--- src/rtl/adder_pkg.sv ---
// Shared helpers for the pipelined segment adder: stage-count derivation
// and the width check used at elaboration.
package adder_pkg;

  // Number of SEG-bit segments (one pipeline stage each) in an N-bit add.
  function automatic int calc_stages(input int n, input int seg);
    return n / seg;
  endfunction

  // True when N splits evenly into at least one SEG-bit segment.
  function automatic bit widths_ok(input int n, input int seg);
    return (seg > 0) && (n >= seg) && ((n % seg) == 0);
  endfunction

endpackage

--- src/rtl/adder_segment.sv ---
// SEG-bit combinational ripple-carry slice. Besides the carry out it exposes
// the carry into its MSB so the top-level slice can form signed overflow.
module adder_segment #(
  parameter int SEG = 4
) (
  input  logic [SEG-1:0] a,
  input  logic [SEG-1:0] b,
  input  logic           ci,
  output logic [SEG-1:0] s,
  output logic           co,
  output logic           cm
);

  logic [SEG:0] c;

  assign c[0] = ci;

  for (genvar i = 0; i < SEG; i++) begin : g_bit
    assign s[i]   = a[i] ^ b[i] ^ c[i];
    assign c[i+1] = (a[i] & b[i]) | (c[i] & (a[i] ^ b[i]));
  end

  assign co = c[SEG];
  assign cm = c[SEG-1];

endmodule

--- src/rtl/pipelined_segment_adder.sv ---
// Pipelined N-bit add/subtract: one SEG-bit ripple segment per stage, carry
// registered between stages, valid/ready on both sides.
//
// Handshake: a beat moves across an interface on a rising edge where valid
// and ready are both high. A producer holds valid and its data stable until
// that edge; ready may depend combinationally on the downstream ready, but
// valid never depends on ready, so there is no in_valid -> out_valid path.
module pipelined_segment_adder
  import adder_pkg::*;
#(
  parameter int N   = 16,
  parameter int SEG = 4
) (
  input  logic         clk,
  input  logic         rst_n,
  input  logic         in_valid,
  output logic         in_ready,
  input  logic [N-1:0] a,
  input  logic [N-1:0] b,
  input  logic         cin,
  input  logic         sub,
  output logic         out_valid,
  input  logic         out_ready,
  output logic [N-1:0] sum,
  output logic         cout,
  output logic         ovf
);

  localparam int STAGES = calc_stages(N, SEG);

  if (!widths_ok(N, SEG)) begin : g_bad_widths
    $error("pipelined_segment_adder: N must be a non-zero multiple of SEG");
  end

  // Per-stage state: valid, operands still to be consumed by later stages
  // (b already inverted for subtract), partial sum, carry out and carry into
  // the segment MSB.
  logic [STAGES-1:0] v_q, v_d;
  logic [N-1:0]      a_q   [STAGES];
  logic [N-1:0]      a_d   [STAGES];
  logic [N-1:0]      b_q   [STAGES];
  logic [N-1:0]      b_d   [STAGES];
  logic [N-1:0]      sum_q [STAGES];
  logic [N-1:0]      sum_d [STAGES];
  logic [STAGES-1:0] c_q, c_d;
  logic [STAGES-1:0] cm_q, cm_d;

  logic [STAGES-1:0] adv;
  logic [STAGES-1:0] en;

  logic [N-1:0]      b_eff;
  logic [SEG-1:0]    seg_a [STAGES];
  logic [SEG-1:0]    seg_b [STAGES];
  logic [SEG-1:0]    seg_s [STAGES];
  logic [STAGES-1:0] seg_ci;
  logic [STAGES-1:0] seg_co;
  logic [STAGES-1:0] seg_cm;

  // Subtract is a + ~b + !cin: invert b up front and flip the carry-in.
  assign b_eff = sub ? ~b : b;

  for (genvar k = 0; k < STAGES; k++) begin : g_stage
    if (k == 0) begin : g_first
      assign seg_a[k]  = a[SEG-1:0];
      assign seg_b[k]  = b_eff[SEG-1:0];
      assign seg_ci[k] = cin ^ sub;
    end else begin : g_next
      assign seg_a[k]  = a_q[k-1][k*SEG +: SEG];
      assign seg_b[k]  = b_q[k-1][k*SEG +: SEG];
      assign seg_ci[k] = c_q[k-1];
    end

    adder_segment #(.SEG(SEG)) u_seg (
      .a  (seg_a[k]),
      .b  (seg_b[k]),
      .ci (seg_ci[k]),
      .s  (seg_s[k]),
      .co (seg_co[k]),
      .cm (seg_cm[k])
    );
  end

  // Backpressure chain: a stage advances when its successor is empty or
  // advancing; a stage may load when it is empty or advancing.
  always_comb begin
    adv = '0;
    adv[STAGES-1] = v_q[STAGES-1] & out_ready;
    for (int k = STAGES - 2; k >= 0; k--) begin
      adv[k] = v_q[k] & (~v_q[k+1] | adv[k+1]);
    end
    en = ~v_q | adv;
  end

  // Next-state for every stage: shift the beat forward and fill in its segment.
  always_comb begin
    v_d  = v_q;
    c_d  = c_q;
    cm_d = cm_q;
    for (int k = 0; k < STAGES; k++) begin
      a_d[k]   = a_q[k];
      b_d[k]   = b_q[k];
      sum_d[k] = sum_q[k];
    end

    if (en[0]) begin
      v_d[0] = in_valid;
      if (in_valid) begin
        a_d[0]            = a;
        b_d[0]            = b_eff;
        sum_d[0]          = '0;
        sum_d[0][SEG-1:0] = seg_s[0];
        c_d[0]            = seg_co[0];
        cm_d[0]           = seg_cm[0];
      end
    end

    for (int k = 1; k < STAGES; k++) begin
      if (en[k]) begin
        v_d[k] = v_q[k-1];
        if (v_q[k-1]) begin
          a_d[k]              = a_q[k-1];
          b_d[k]              = b_q[k-1];
          sum_d[k]            = sum_q[k-1];
          sum_d[k][k*SEG +: SEG] = seg_s[k];
          c_d[k]              = seg_co[k];
          cm_d[k]             = seg_cm[k];
        end
      end
    end
  end

  // Pipeline registers; reset discards every in-flight beat.
  always_ff @(posedge clk or negedge rst_n) begin
    if (!rst_n) begin
      v_q  <= '0;
      c_q  <= '0;
      cm_q <= '0;
      for (int k = 0; k < STAGES; k++) begin
        a_q[k]   <= '0;
        b_q[k]   <= '0;
        sum_q[k] <= '0;
      end
    end else begin
      v_q  <= v_d;
      c_q  <= c_d;
      cm_q <= cm_d;
      for (int k = 0; k < STAGES; k++) begin
        a_q[k]   <= a_d[k];
        b_q[k]   <= b_d[k];
        sum_q[k] <= sum_d[k];
      end
    end
  end

  assign in_ready  = en[0];
  assign out_valid = v_q[STAGES-1];
  assign sum       = sum_q[STAGES-1];
  assign cout      = c_q[STAGES-1];
  assign ovf       = cm_q[STAGES-1] ^ c_q[STAGES-1];

endmodule
--- config.mk ---
export PLATFORM = asap7
export DESIGN_NAME = pipelined_segment_adder
export DESIGN_NICKNAME = d
export VERILOG_FILES = /design/src/rtl/adder_pkg.sv /design/src/rtl/adder_segment.sv /design/src/rtl/pipelined_segment_adder.sv
export SDC_FILE = /design/constraint.sdc
export NUM_CORES = 1
export LEC_CHECK = 0
export ABC_AREA = 1
export BUFFER_PORTS_ARGS = -buffer_cell BUFx4_ASAP7_75t_R
export CAP_MARGIN = 20
export CORE_ASPECT_RATIO = 0.5
export CORE_UTILIZATION = 43
export CORNER = TC
export CTS_BUF_LIST = BUFx8_ASAP7_75t_R BUFx16f_ASAP7_75t_R
export CTS_CLUSTER_SIZE = 28
export DETAILED_ROUTE_END_ITERATION = 12
export PLACE_DENSITY_LB_ADDON = 0.3
export SLEW_MARGIN = 30
export SYNTH_ARGS = -nofsm -noshare
export SYNTH_HDL_FRONTEND = slang
export SYNTH_SLANG_ARGS = --single-unit
--- constraint.sdc ---
# times in ps, capacitances in fF
create_clock -name clk -period 470 [get_ports clk]
set_input_delay 70.5 -clock clk [delete_from_list [all_inputs] [get_ports clk]]
set_output_delay 70.5 -clock clk [all_outputs]
set_load 2 [all_outputs]
==> flow_results.xml, run 1 <==
<?xml version="1.0" encoding="UTF-8"?>
<metrics>
  <group name="power_and_ir_drop">
    <metric name="net_switching_power" unit="W">0.000346</metric>
    <metric name="post-layout-total-power" unit="W">0.000942</metric>
    <metric name="sw_frac_of_total" unit="%">36.7</metric>
    <metric name="power.density" unit="nW/µm²">11100</metric>
    <metric name="comb_power_share" unit="%">40.8</metric>
    <metric name="ir_drop" unit="V">0.00250</metric>
    <metric name="p_seq_share" unit="%">42.3</metric>
    <metric name="internal_power" unit="W">0.000596</metric>
    <metric name="share_of_power_burned_in_the_clock_network" unit="%">16.9</metric>
    <metric name="power_leakage" unit="nW">50.7</metric>
  </group>
  <group name="routing">
    <metric name="wl_per_cell" unit="µm">1.59</metric>
    <metric name="maxUsedRoutingLayer" unit="">M5</metric>
    <metric name="wirelength" unit="µm">1090</metric>
    <metric name="vias_per_cell" unit="">5.93</metric>
    <metric name="detailedRoute.firstPassIterationCount" unit="">3</metric>
    <metric name="route.vias.total" unit="">4072</metric>
    <metric name="route.detailed.drc" unit="">0</metric>
    <metric name="dr.first_iter.drc_count" unit="">83</metric>
    <metric name="dr_wl_m4" unit="µm">99</metric>
    <metric name="routed-wl-m3" unit="µm">455</metric>
    <metric name="ant_nets" unit="">0</metric>
    <metric name="wl_m2" unit="µm">506</metric>
  </group>
  <group name="timing">
    <metric name="final-hold-violation-count" unit="">0</metric>
    <metric name="clock_period_minus_final_worst_setup_slack" unit="ps">363</metric>
    <metric name="setup_viol" unit="">0</metric>
    <metric name="worst_slew_pin_slew" unit="ps">183</metric>
    <metric name="achievable-frequency" unit="MHz">2750</metric>
    <metric name="timing_max_transition_violations_final" unit="">0</metric>
    <metric name="fin_crit_sh" unit="%">77.3</metric>
    <metric name="setup_total_negative_slack" unit="ps">0</metric>
    <metric name="finClkSkew" unit="ps">3.37</metric>
    <metric name="max_slew_margin" unit="%">42.9</metric>
    <metric name="rsz0062_at_grt" unit="">false</metric>
  </group>
  <group name="layout">
    <metric name="sequential_cell_area" unit="µm²">36.8</metric>
    <metric name="num-fill-cells" unit="">854</metric>
    <metric name="final_nets" unit="">670</metric>
    <metric name="total_inserted_antenna_cells" unit="">0</metric>
    <metric name="final_util" unit="%">51.8</metric>
    <metric name="multi_input_area" unit="µm²">28.5</metric>
    <metric name="final_layout_size_suffix_gt1_share" unit="%">17.7</metric>
    <metric name="mostFrequentLayoutCells" unit="">DFFASRHQNx1_ASAP7_75t_R (97), TIEHIx1_ASAP7_75t_R (97), INVx1_ASAP7_75t_R (86)</metric>
    <metric name="syn_to_final_growth" unit="%">16.6</metric>
  </group>
  <group name="synthesis">
    <metric name="yosys_warnings" unit="">1</metric>
    <metric name="postSynthAreaPerCell" unit="µm²">0.150</metric>
    <metric name="synth.yosys.seq_area_share" unit="%">50.6</metric>
    <metric name="synth_seq_cells" unit="">97</metric>
    <metric name="synth_top_area_cell" unit="">DFFASRHQNx1_ASAP7_75t_R</metric>
    <metric name="synth.lib_cells_used.distinct" unit="">22</metric>
    <metric name="syn-cell-area" unit="µm²">72.7</metric>
    <metric name="yosys-top-cells-area" unit="">DFFASRHQNx1_ASAP7_75t_R (51%), NOR2x1_ASAP7_75t_R (8.9%), AO21x1_ASAP7_75t_R (5.5%)</metric>
    <metric name="synth_top_area_share" unit="%">50.6</metric>
    <metric name="synthesis.instances" unit="">486</metric>
  </group>
  <group name="critical_path">
    <metric name="critPathKind" unit="">register to primary output</metric>
    <metric name="crit-reg2reg-launch" unit="">b_q[52]</metric>
    <metric name="reg2reg_setup_slack" unit="ps">168</metric>
    <metric name="timing.critical_path.cells" unit="">NOR3x1 &gt; NAND3x1 &gt; BUFx6f &gt; BUFx4</metric>
    <metric name="critPathLaunch" unit="">v_q[3]</metric>
    <metric name="slowest_stage" unit="">DFFASRHQNx1_ASAP7_75t_R</metric>
    <metric name="crit_path_max_fo" unit="">31</metric>
    <metric name="r2r.worst_path.cells" unit="">9</metric>
    <metric name="cp_slowest_stage_delay" unit="ps">81</metric>
    <metric name="cp_data_required_time" unit="ps">400</metric>
    <metric name="r2r_end" unit="">sum_q[39]</metric>
    <metric name="crit_path_start_kind" unit="">register</metric>
    <metric name="worst-endpoint-arrival" unit="ps">293</metric>
    <metric name="worst_setup_path_endpoint" unit="">in_ready</metric>
    <metric name="worst_setup_path_end_kind" unit="">primary output</metric>
  </group>
  <group name="clock_tree">
    <metric name="clock-root-buffer" unit="">BUFx8_ASAP7_75t_R</metric>
    <metric name="postCtsSetupRepairBufs" unit="">0</metric>
    <metric name="tritoncts_clock_tree" unit="">built</metric>
    <metric name="clock_path_buffers" unit="">2</metric>
    <metric name="cts.clk_slew.worst_paths" unit="ps">19</metric>
    <metric name="ctsHoldBuffers" unit="">0</metric>
    <metric name="cts.sink_count" unit="">97</metric>
    <metric name="post_cts_resized" unit="">0</metric>
    <metric name="tritoncts.num_buffers" unit="">9</metric>
    <metric name="cts.htree.levels" unit="">3</metric>
    <metric name="clk_latency" unit="ps">55</metric>
  </group>
  <group name="placed_design">
    <metric name="place.gp.congestion" unit="">0.537</metric>
    <metric name="portBuffers" unit="">57</metric>
    <metric name="detailed_placer_s_ending_hpwl" unit="µm">811</metric>
  </group>
  <group name="worst_hold_path">
    <metric name="worst_hold_path_type" unit="">input pin to async pin</metric>
  </group>
  <group name="global_route">
    <metric name="vias_in_the_first_global_route" unit="">3862</metric>
    <metric name="globalRoute.totalOverflow" unit="">0</metric>
    <metric name="globalRouteTotalUtil" unit="%">6.31</metric>
    <metric name="grt_max_degree" unit="">44</metric>
    <metric name="grt_first_pass_wirelength" unit="µm">1850</metric>
  </group>
  <group name="die">
    <metric name="start_util" unit="%">44.4</metric>
    <metric name="fp.dieH" unit="µm">11.2</metric>
    <metric name="die_x" unit="µm">20.4</metric>
    <metric name="die_area" unit="µm²">228</metric>
    <metric name="design.core.area" unit="µm²">164</metric>
    <metric name="pin_count" unit="">58</metric>
    <metric name="std_cell_rows" unit="">33</metric>
  </group>
  <group name="status">
    <metric name="status" unit="">complete, no violations</metric>
  </group>
  <group name="job">
    <metric name="timing.max_cap.violations" unit="">0</metric>
  </group>
</metrics>
-- flip-flops by register name (all words and copies together) (netlist names) --
| signal | count |
|---|---|
| sum | 16 |
| cm_q | 1 |
| sum_q | 24 |
| a_q | 24 |
| b_q | 24 |
| c_q | 4 |
| v_q | 4 |
-- metal layers --
| metal | vias to the layer above | track usage, % |
|---|---|---|
| M7 | - | 0 |
| M2 | 2280 | 16.5 |
| M4 | 31 | 2.50 |
| M1 | 1581 | - |
| M6 | 0 | 0 |
| M3 | 180 | 10.5 |
| M5 | 0 | 1.79 |
-- power by group through the flow --
stage / clock network, W / registers, W / logic [W]
floorplan: 0 / 0.000399 / 0.000330
global placement: 0 / 0.000404 / 0.000381
detailed placement: 0 / 0.000406 / 0.000387
CTS: 0.000162 / 0.000399 / 0.000388
global route: 0.000168 / 0.000403 / 0.000409
finish: 0.000159 / 0.000399 / 0.000384
-- worst min-delay path by stage --
stage	startpoint	endpoint	slack, ps	cells after the start
after detailed placement	sum_q[37]	sum_q[21]	58	1
after floorplan	rst_n	a_q[28]	49	0
after CTS	rst_n	a_q[54]	16	1
final	rst_n	a_q[52]	19	1
after global placement	sum_q[37]	sum_q[21]	57	1
after global routing	rst_n	a_q[52]	16	1
-- cell families (layout without fill, tap and decap cells) --
group	Yosys count	in the layout	synth area share, %
simple gates	117	117	15.1
other cells	1	97	0.0602
fa+ha+maj	16	16	4.49
compound gates	110	110	15.6
xor+xnor	18	18	3.97
buf+inv	127	166	10.1
flops	97	97	50.6
-- critical path: cells and delay by family, from the launching register on --
kind	cells	cell delay (ps)
flip-flops	1	81
AND/OR/NAND/NOR	2	59
buffers and inverters	2	82
-- area by class of cell --
type / count / share of cell area [%]
Sequential cell: 97 / 43.4
Multi-Input combinational cell: 261 / 33.6
Timing Repair Buffer: 64 / 8.62
Tie cell: 97 / 5.01
Inverter: 86 / 4.49
Tap cell: 66 / 2.27
Clock buffer: 9 / 1.86
Clock inverter: 7 / 0.688
-- per-stage QoR --
stage | instance area (µm²) | setup WS [ps] | hold WS [ps] | cells
after floorplan | 76.9 | 74.5 | 49.3 | 582
after global placement | 81.7 | 84.7 | 57.5 | 669
after detailed placement | 82.6 | 80.7 | 58.2 | 671
after CTS | 84.7 | 114 | 16.4 | 687
after global routing | 84.7 | 97.3 | 16.5 | 687
final | 84.7 | 107 | 18.6 | 687
-- synth_stat cells, drive strengths merged --
| cell type | number |
|---|---|
| AOI21 | 25 |
| NOR2 | 75 |
| FA | 16 |
| XNOR2 | 1 |
| OAI21 | 29 |
| BUF | 41 |
| XOR2 | 17 |
| NOR3 | 1 |
| NAND3 | 7 |
| AO21 | 46 |
| NAND2 | 34 |
| DFFASRHQN | 97 |
| TIEHI | 1 |
| INV | 86 |
| OA21 | 10 |
Power figures use the tool's default switching activity.
==> run 2, diff against run 1 <==
clock period = 320 ps   (was 470 ps; I/O delays follow)
==> flow_results.xml, run 2 (synthesis results as in run 1) <==
<?xml version="1.0" encoding="UTF-8"?>
<metrics>
  <group name="timing">
    <metric name="final-hold-violation-count" unit="">0</metric>
    <metric name="clock_period_minus_final_worst_setup_slack" unit="ps">302</metric>
    <metric name="fin_crit_sh" unit="%">94.2</metric>
    <metric name="max_slew_margin" unit="%">53.4</metric>
    <metric name="setup_viol" unit="">0</metric>
    <metric name="timing_max_transition_violations_final" unit="">0</metric>
    <metric name="achievable-frequency" unit="MHz">3320</metric>
    <metric name="worst_slew_pin_slew" unit="ps">149</metric>
    <metric name="worst_hold_slack" unit="ps">7.28</metric>
    <metric name="finClkSkew" unit="ps">3.97</metric>
    <metric name="rsz0062_at_grt" unit="">false</metric>
    <metric name="setup_total_negative_slack" unit="ps">0</metric>
  </group>
  <group name="clock_tree">
    <metric name="cts.sink_count" unit="">97</metric>
    <metric name="post_cts_resized" unit="">0</metric>
    <metric name="cts.htree.levels" unit="">3</metric>
    <metric name="clock_path_buffers" unit="">2</metric>
    <metric name="clk_latency" unit="ps">55</metric>
    <metric name="tritoncts_clock_tree" unit="">built</metric>
    <metric name="cts.clk_slew.worst_paths" unit="ps">19</metric>
    <metric name="tritoncts.num_buffers" unit="">9</metric>
    <metric name="ctsHoldBuffers" unit="">0</metric>
    <metric name="postCtsSetupRepairBufs" unit="">0</metric>
    <metric name="clock-root-buffer" unit="">BUFx8_ASAP7_75t_R</metric>
  </group>
  <group name="job">
    <metric name="timing.max_cap.violations" unit="">0</metric>
  </group>
  <group name="die">
    <metric name="pin_count" unit="">58</metric>
    <metric name="die_area" unit="µm²">228</metric>
    <metric name="start_util" unit="%">44.4</metric>
    <metric name="std_cell_rows" unit="">33</metric>
    <metric name="fp.dieH" unit="µm">11.2</metric>
    <metric name="die_x" unit="µm">20.4</metric>
    <metric name="design.core.area" unit="µm²">164</metric>
  </group>
  <group name="routing">
    <metric name="route.vias.total" unit="">4107</metric>
    <metric name="detailedRoute.firstPassIterationCount" unit="">4</metric>
    <metric name="wirelength" unit="µm">1130</metric>
    <metric name="vias_per_cell" unit="">5.94</metric>
    <metric name="route.detailed.drc" unit="">0</metric>
    <metric name="wl_per_cell" unit="µm">1.64</metric>
    <metric name="ant_nets" unit="">0</metric>
    <metric name="dr.first_iter.drc_count" unit="">88</metric>
  </group>
  <group name="critical_path">
    <metric name="worst_setup_path_end_kind" unit="">register</metric>
    <metric name="worst-endpoint-arrival" unit="ps">340</metric>
    <metric name="critPathKind" unit="">register to register</metric>
    <metric name="critPathTopFamily" unit="">adder cells</metric>
    <metric name="worst_path_bufs_invs" unit="">4</metric>
    <metric name="timing.critical_path.cells" unit="">INVx1 &gt; FAx1 &gt; INVx1 &gt; FAx1 &gt; INVx1 &gt; FAx1 &gt; INVx1 &gt; FAx1 &gt; NOR2x1 &gt; AO21x1</metric>
    <metric name="crit_path_start_kind" unit="">register</metric>
    <metric name="slowest_stage" unit="">DFFASRHQNx1_ASAP7_75t_R</metric>
    <metric name="crit_path_max_fo" unit="">2</metric>
    <metric name="cp_slowest_stage_delay" unit="ps">56</metric>
    <metric name="cp_data_required_time" unit="ps">358</metric>
  </group>
  <group name="power_and_ir_drop">
    <metric name="power.density" unit="nW/µm²">16400</metric>
    <metric name="ir_drop" unit="V">0.00408</metric>
    <metric name="comb_power_share" unit="%">40.8</metric>
    <metric name="sw_frac_of_total" unit="%">36.2</metric>
    <metric name="internal_power" unit="W">0.000883</metric>
    <metric name="share_of_power_burned_in_the_clock_network" unit="%">16.8</metric>
    <metric name="net_switching_power" unit="W">0.000501</metric>
    <metric name="power_leakage" unit="nW">50.3</metric>
    <metric name="p_seq_share" unit="%">42.3</metric>
  </group>
  <group name="worst_hold_path">
    <metric name="worst_hold_path_type" unit="">input pin to async pin</metric>
  </group>
  <group name="placed_design">
    <metric name="portBuffers" unit="">57</metric>
    <metric name="detailed_placer_s_ending_hpwl" unit="µm">864</metric>
    <metric name="place.gp.congestion" unit="">0.533</metric>
  </group>
  <group name="layout">
    <metric name="mostFrequentLayoutCells" unit="">DFFASRHQNx1_ASAP7_75t_R (97), TIEHIx1_ASAP7_75t_R (97), INVx1_ASAP7_75t_R (84)</metric>
    <metric name="total_inserted_antenna_cells" unit="">0</metric>
    <metric name="syn_to_final_growth" unit="%">16.4</metric>
    <metric name="largest_regs" unit="">a_q (24), b_q (24), sum_q (24)</metric>
    <metric name="final_nets" unit="">675</metric>
    <metric name="final_util" unit="%">51.7</metric>
    <metric name="num-fill-cells" unit="">880</metric>
    <metric name="final_layout_size_suffix_gt1_share" unit="%">18.6</metric>
  </group>
  <group name="global_route">
    <metric name="globalRouteTotalUtil" unit="%">6.47</metric>
    <metric name="globalRoute.totalOverflow" unit="">0</metric>
    <metric name="vias_in_the_first_global_route" unit="">3783</metric>
    <metric name="grt_max_degree" unit="">54</metric>
    <metric name="grt_first_pass_wirelength" unit="µm">1880</metric>
  </group>
  <group name="status">
    <metric name="status" unit="">complete, no violations</metric>
  </group>
</metrics>
==> run 2: cell count changes in the layout (fill, tap and decap cells not counted), moves of 2 or more <==
cell                change
INVx6_ASAP7_75t_R       -2
INVx2_ASAP7_75t_R       +2
INVx4_ASAP7_75t_R       -2
BUFx3_ASAP7_75t_R       +5
INVx1_ASAP7_75t_R       -2
BUFx24_ASAP7_75t_R      -2
==> run 2: path summary, 6_finish.rpt <==
path                       cells past startpoint        end      start  slack [ps]
max in group asynchronous                      2    a_q[63]      rst_n         210
min reg2reg                                    1  sum_q[23]  sum_q[39]          55
min in group clk                               3    a_q[54]       a[6]          19
min                                            1    a_q[53]      rst_n           7
max reg2reg                                   10    sum[15]    b_q[28]          18
max                                           10    sum[15]    b_q[28]          18
==> run 2: per-layer routing <==
layer / vias to the layer above / wire length, µm / global-route usage [%]
M7: - / 0 / 0
M6: 0 / 0 / 0
M5: 0 / 30 / 1.90
M4: 29 / 120 / 2.55
M3: 190 / 480 / 10.7
M2: 2296 / 499 / 17.0
M1: 1592 / - / -
==> run 2: area by class of cell <==
type                            count  area (µm²)  share of cell area, %
Sequential cell                    97        36.8                   43.5
Inverter                           86        3.81                   4.50
Multi-Input combinational cell    261        28.5                   33.7
Clock buffer                       10        1.75                   2.07
Clock inverter                      5       0.379                  0.448
Tap cell                           66        1.92                   2.28
Tie cell                           97        4.24                   5.02
Timing Repair Buffer               69        7.22                   8.53
==> run 2: power by group through the flow <==
stage	logic (W)	registers, W	clock network (W)
6_report	0.000566	0.000586	0.000233
5_1_grt	0.000601	0.000593	0.000246
4_1_cts	0.000572	0.000587	0.000237
3_5_place_dp	0.000570	0.000597	0
3_3_place_gp	0.000564	0.000594	0
2_1_floorplan	0.000485	0.000586	0
==> run 2: stage by stage <==
step                total power, W  std cells  worst slack [ps]  cell area, µm²
floorplan                  0.00107        582             -4.27            77.2
global placement           0.00116        676             -3.54            82.5
detailed placement         0.00117        676             -10.2            82.5
CTS                        0.00140        691              16.5            84.6
global route               0.00144        691             0.959            84.6
finish                     0.00138        691              18.5            84.6
==> run 3, diff against run 2 <==
ABC_AREA = 0   (was 1)
==> flow_results.xml, run 3 <==
<?xml version="1.0" encoding="UTF-8"?>
<metrics>
  <group name="clock_tree">
    <metric name="ctsHoldBuffers" unit="">0</metric>
    <metric name="tritoncts_clock_tree" unit="">built</metric>
    <metric name="tritoncts.num_buffers" unit="">9</metric>
    <metric name="clk_latency" unit="ps">56</metric>
    <metric name="cts.sink_count" unit="">97</metric>
    <metric name="post_cts_resized" unit="">0</metric>
    <metric name="clock-root-buffer" unit="">BUFx8_ASAP7_75t_R</metric>
    <metric name="cts.htree.levels" unit="">3</metric>
    <metric name="postCtsSetupRepairBufs" unit="">0</metric>
    <metric name="clock_path_buffers" unit="">2</metric>
    <metric name="cts.clk_slew.worst_paths" unit="ps">19</metric>
  </group>
  <group name="critical_path">
    <metric name="critPathKind" unit="">register to register</metric>
    <metric name="critPathLaunch" unit="">b_q[28]</metric>
    <metric name="crit_path_max_fo" unit="">2</metric>
    <metric name="cp_data_required_time" unit="ps">353</metric>
    <metric name="crit-reg2reg-launch" unit="">b_q[28]</metric>
    <metric name="crit_path_start_kind" unit="">register</metric>
    <metric name="worst_setup_path_end_kind" unit="">register</metric>
    <metric name="worst_setup_path_endpoint" unit="">sum[15]</metric>
    <metric name="worst-endpoint-arrival" unit="ps">334</metric>
    <metric name="r2r.worst_path.cells" unit="">9</metric>
    <metric name="reg2reg_setup_slack" unit="ps">20</metric>
    <metric name="r2r_end" unit="">sum[15]</metric>
  </group>
  <group name="synthesis">
    <metric name="yosys_warnings" unit="">1</metric>
    <metric name="yosys-top-cells-area" unit="">DFFASRHQNx1_ASAP7_75t_R (52%), AOI21x1_ASAP7_75t_R (14%), OA21x2_ASAP7_75t_R (6.2%)</metric>
    <metric name="synth_seq_cells" unit="">97</metric>
    <metric name="post-synth-top-count-cell" unit="">DFFASRHQNx1_ASAP7_75t_R</metric>
    <metric name="syn-cell-area" unit="µm²">71.2</metric>
    <metric name="async_set_or_reset_register_ratio_after_synthesis" unit="%">100</metric>
    <metric name="postSynthAreaPerCell" unit="µm²">0.163</metric>
    <metric name="synthesis.instances" unit="">437</metric>
    <metric name="ys_top_cells_by_count" unit="">DFFASRHQNx1_ASAP7_75t_R (97), AOI21x1_ASAP7_75t_R (84), INVx1_ASAP7_75t_R (59)</metric>
    <metric name="synth_top_flop_cell" unit="">DFFASRHQNx1_ASAP7_75t_R</metric>
    <metric name="synth_top_area_share" unit="%">51.6</metric>
    <metric name="synth.yosys.seq_area_share" unit="%">51.6</metric>
    <metric name="synth.lib_cells_used.distinct" unit="">26</metric>
    <metric name="synth_top_area_cell" unit="">DFFASRHQNx1_ASAP7_75t_R</metric>
  </group>
  <group name="timing">
    <metric name="max_slew_margin" unit="%">42.3</metric>
    <metric name="fin_crit_sh" unit="%">93.8</metric>
    <metric name="final-hold-violation-count" unit="">0</metric>
    <metric name="rsz0062_at_grt" unit="">false</metric>
    <metric name="clock_period_minus_final_worst_setup_slack" unit="ps">300</metric>
    <metric name="setup_total_negative_slack" unit="ps">0</metric>
    <metric name="achievable-frequency" unit="MHz">3330</metric>
    <metric name="finClkSkew" unit="ps">3.86</metric>
    <metric name="setup_viol" unit="">0</metric>
    <metric name="timing_max_transition_violations_final" unit="">0</metric>
    <metric name="worst_slew_pin_slew" unit="ps">185</metric>
  </group>
  <group name="die">
    <metric name="die_x" unit="µm">20.2</metric>
    <metric name="pin_count" unit="">58</metric>
    <metric name="fp.dieH" unit="µm">11.1</metric>
    <metric name="std_cell_rows" unit="">33</metric>
    <metric name="start_util" unit="%">44.1</metric>
    <metric name="die_area" unit="µm²">224</metric>
    <metric name="design.core.area" unit="µm²">162</metric>
  </group>
  <group name="status">
    <metric name="status" unit="">complete, no violations</metric>
  </group>
  <group name="layout">
    <metric name="final_nets" unit="">625</metric>
    <metric name="mostFrequentLayoutCells" unit="">DFFASRHQNx1_ASAP7_75t_R (97), TIEHIx1_ASAP7_75t_R (97), AOI21x1_ASAP7_75t_R (84)</metric>
    <metric name="stdcell_area" unit="µm²">82.2</metric>
    <metric name="final-instance-count-excl-fill" unit="">642</metric>
    <metric name="final_util" unit="%">50.9</metric>
    <metric name="largest_regs" unit="">a_q (24), b_q (24), sum_q (24)</metric>
    <metric name="syn_to_final_growth" unit="%">15.5</metric>
    <metric name="final_layout_size_suffix_gt1_share" unit="%">28.0</metric>
    <metric name="total_inserted_antenna_cells" unit="">0</metric>
  </group>
  <group name="routing">
    <metric name="dr.first_iter.drc_count" unit="">131</metric>
    <metric name="vias_per_cell" unit="">6.52</metric>
    <metric name="wl_per_cell" unit="µm">1.87</metric>
    <metric name="detailedRoute.firstPassIterationCount" unit="">4</metric>
    <metric name="route.detailed.drc" unit="">0</metric>
    <metric name="route.vias.total" unit="">4186</metric>
    <metric name="wirelength" unit="µm">1200</metric>
    <metric name="ant_nets" unit="">0</metric>
  </group>
  <group name="power_and_ir_drop">
    <metric name="share_of_power_burned_in_the_clock_network" unit="%">18.9</metric>
    <metric name="p_seq_share" unit="%">45.9</metric>
    <metric name="comb_power_share" unit="%">35.2</metric>
    <metric name="post-layout-total-power" unit="W">0.00128</metric>
    <metric name="ir_drop" unit="V">0.00383</metric>
    <metric name="net_switching_power" unit="W">0.000449</metric>
    <metric name="internal_power" unit="W">0.000832</metric>
    <metric name="power_leakage" unit="nW">53.0</metric>
    <metric name="power.density" unit="nW/µm²">15600</metric>
    <metric name="sw_frac_of_total" unit="%">35.1</metric>
  </group>
  <group name="placed_design">
    <metric name="place_inst" unit="">626</metric>
    <metric name="dpl_cell_area" unit="µm²">80.0</metric>
    <metric name="portBuffers" unit="">57</metric>
    <metric name="place.gp.congestion" unit="">0.542</metric>
    <metric name="detailed_placer_s_ending_hpwl" unit="µm">898</metric>
  </group>
  <group name="global_route">
    <metric name="grt_first_pass_wirelength" unit="µm">1980</metric>
    <metric name="grt_max_degree" unit="">60</metric>
    <metric name="globalRoute.totalOverflow" unit="">0</metric>
    <metric name="vias_in_the_first_global_route" unit="">3799</metric>
    <metric name="globalRouteTotalUtil" unit="%">6.89</metric>
  </group>
  <group name="job">
    <metric name="timing.max_cap.violations" unit="">0</metric>
  </group>
  <group name="worst_hold_path">
    <metric name="worst_hold_path_type" unit="">input pin to async pin</metric>
  </group>
</metrics>
[run 3: cell types whose count changed in the layout (fill, tap and decap cells not counted), sizes merged, moves of 28 or more]
cell   delta
AND3     +41
AO21     -28
NAND2    -30
OAI21    -28
NOR2     -72
AOI21    +59
OA21     +33
[run 3: worst min path at each step]
stage	start	cells after the start	to
detailed placement	b_q[57]	1	b_q[57]
floorplan	rst_n	0	a_q[28]
CTS	out_ready	2	v_q[3]
finish	rst_n	1	b_q[62]
global route	rst_n	1	b_q[62]
global placement	a_q[40]	1	a_q[40]
[run 3: per-stage QoR]
stage	worst slack [ps]	hold slack [ps]
floorplan	0.617	26.8
global placement	15.5	57.6
detailed placement	12.3	58.1
CTS	18.0	11.7
global route	4.26	10.8
finish	19.7	4.32
[run 3: cells by family after synthesis]
kind of cell	synth area share, %
other cells	0.0614
flops	51.6
fa+ha+maj	4.59
xor+xnor	4.05
buf+inv	10.3
simple gates	7.00
compound gates	22.4
[run 3: critical path, stage by stage (launching register included)]
cell and delay [ps]:
DFFASRHQNx1_ASAP7_75t_R 60, INVx1_ASAP7_75t_R 17, FAx1_ASAP7_75t_R 25, INVx1_ASAP7_75t_R 17
FAx1_ASAP7_75t_R 23, INVx1_ASAP7_75t_R 18, FAx1_ASAP7_75t_R 32, INVx1_ASAP7_75t_R 20
FAx1_ASAP7_75t_R 50, AOI21x1_ASAP7_75t_R 16
[run 3: area by class of cell]
cell class / count / area, µm²
clock buffer: 9 / 1.57
fill: 828 / 79.4
timing repair buffer: 73 / 7.33
multi-input combinational: 233 / 27.1
sequential: 97 / 36.8
clock inverter: 7 / 0.671
inverter: 60 / 2.64
tie: 97 / 4.24
tap: 66 / 1.92
[run 3: layer usage]
layer | GRT usage (%) | vias up | wire [µm]
M7 | 0 | - | 0
M6 | 0 | 0 | 0
M5 | 1.43 | 0 | 21
M4 | 2.66 | 24 | 110
M3 | 11.0 | 212 | 501
M2 | 19.1 | 2411 | 569
M1 | - | 1539 | -
[run 3: power groups by stage]
stage | logic, W | registers (W) | clock network, W
6_report | 0.000451 | 0.000587 | 0.000242
5_1_grt | 0.000477 | 0.000596 | 0.000256
4_1_cts | 0.000455 | 0.000588 | 0.000246
3_5_place_dp | 0.000454 | 0.000599 | 0
3_3_place_gp | 0.000450 | 0.000596 | 0
2_1_floorplan | 0.000386 | 0.000582 | 0
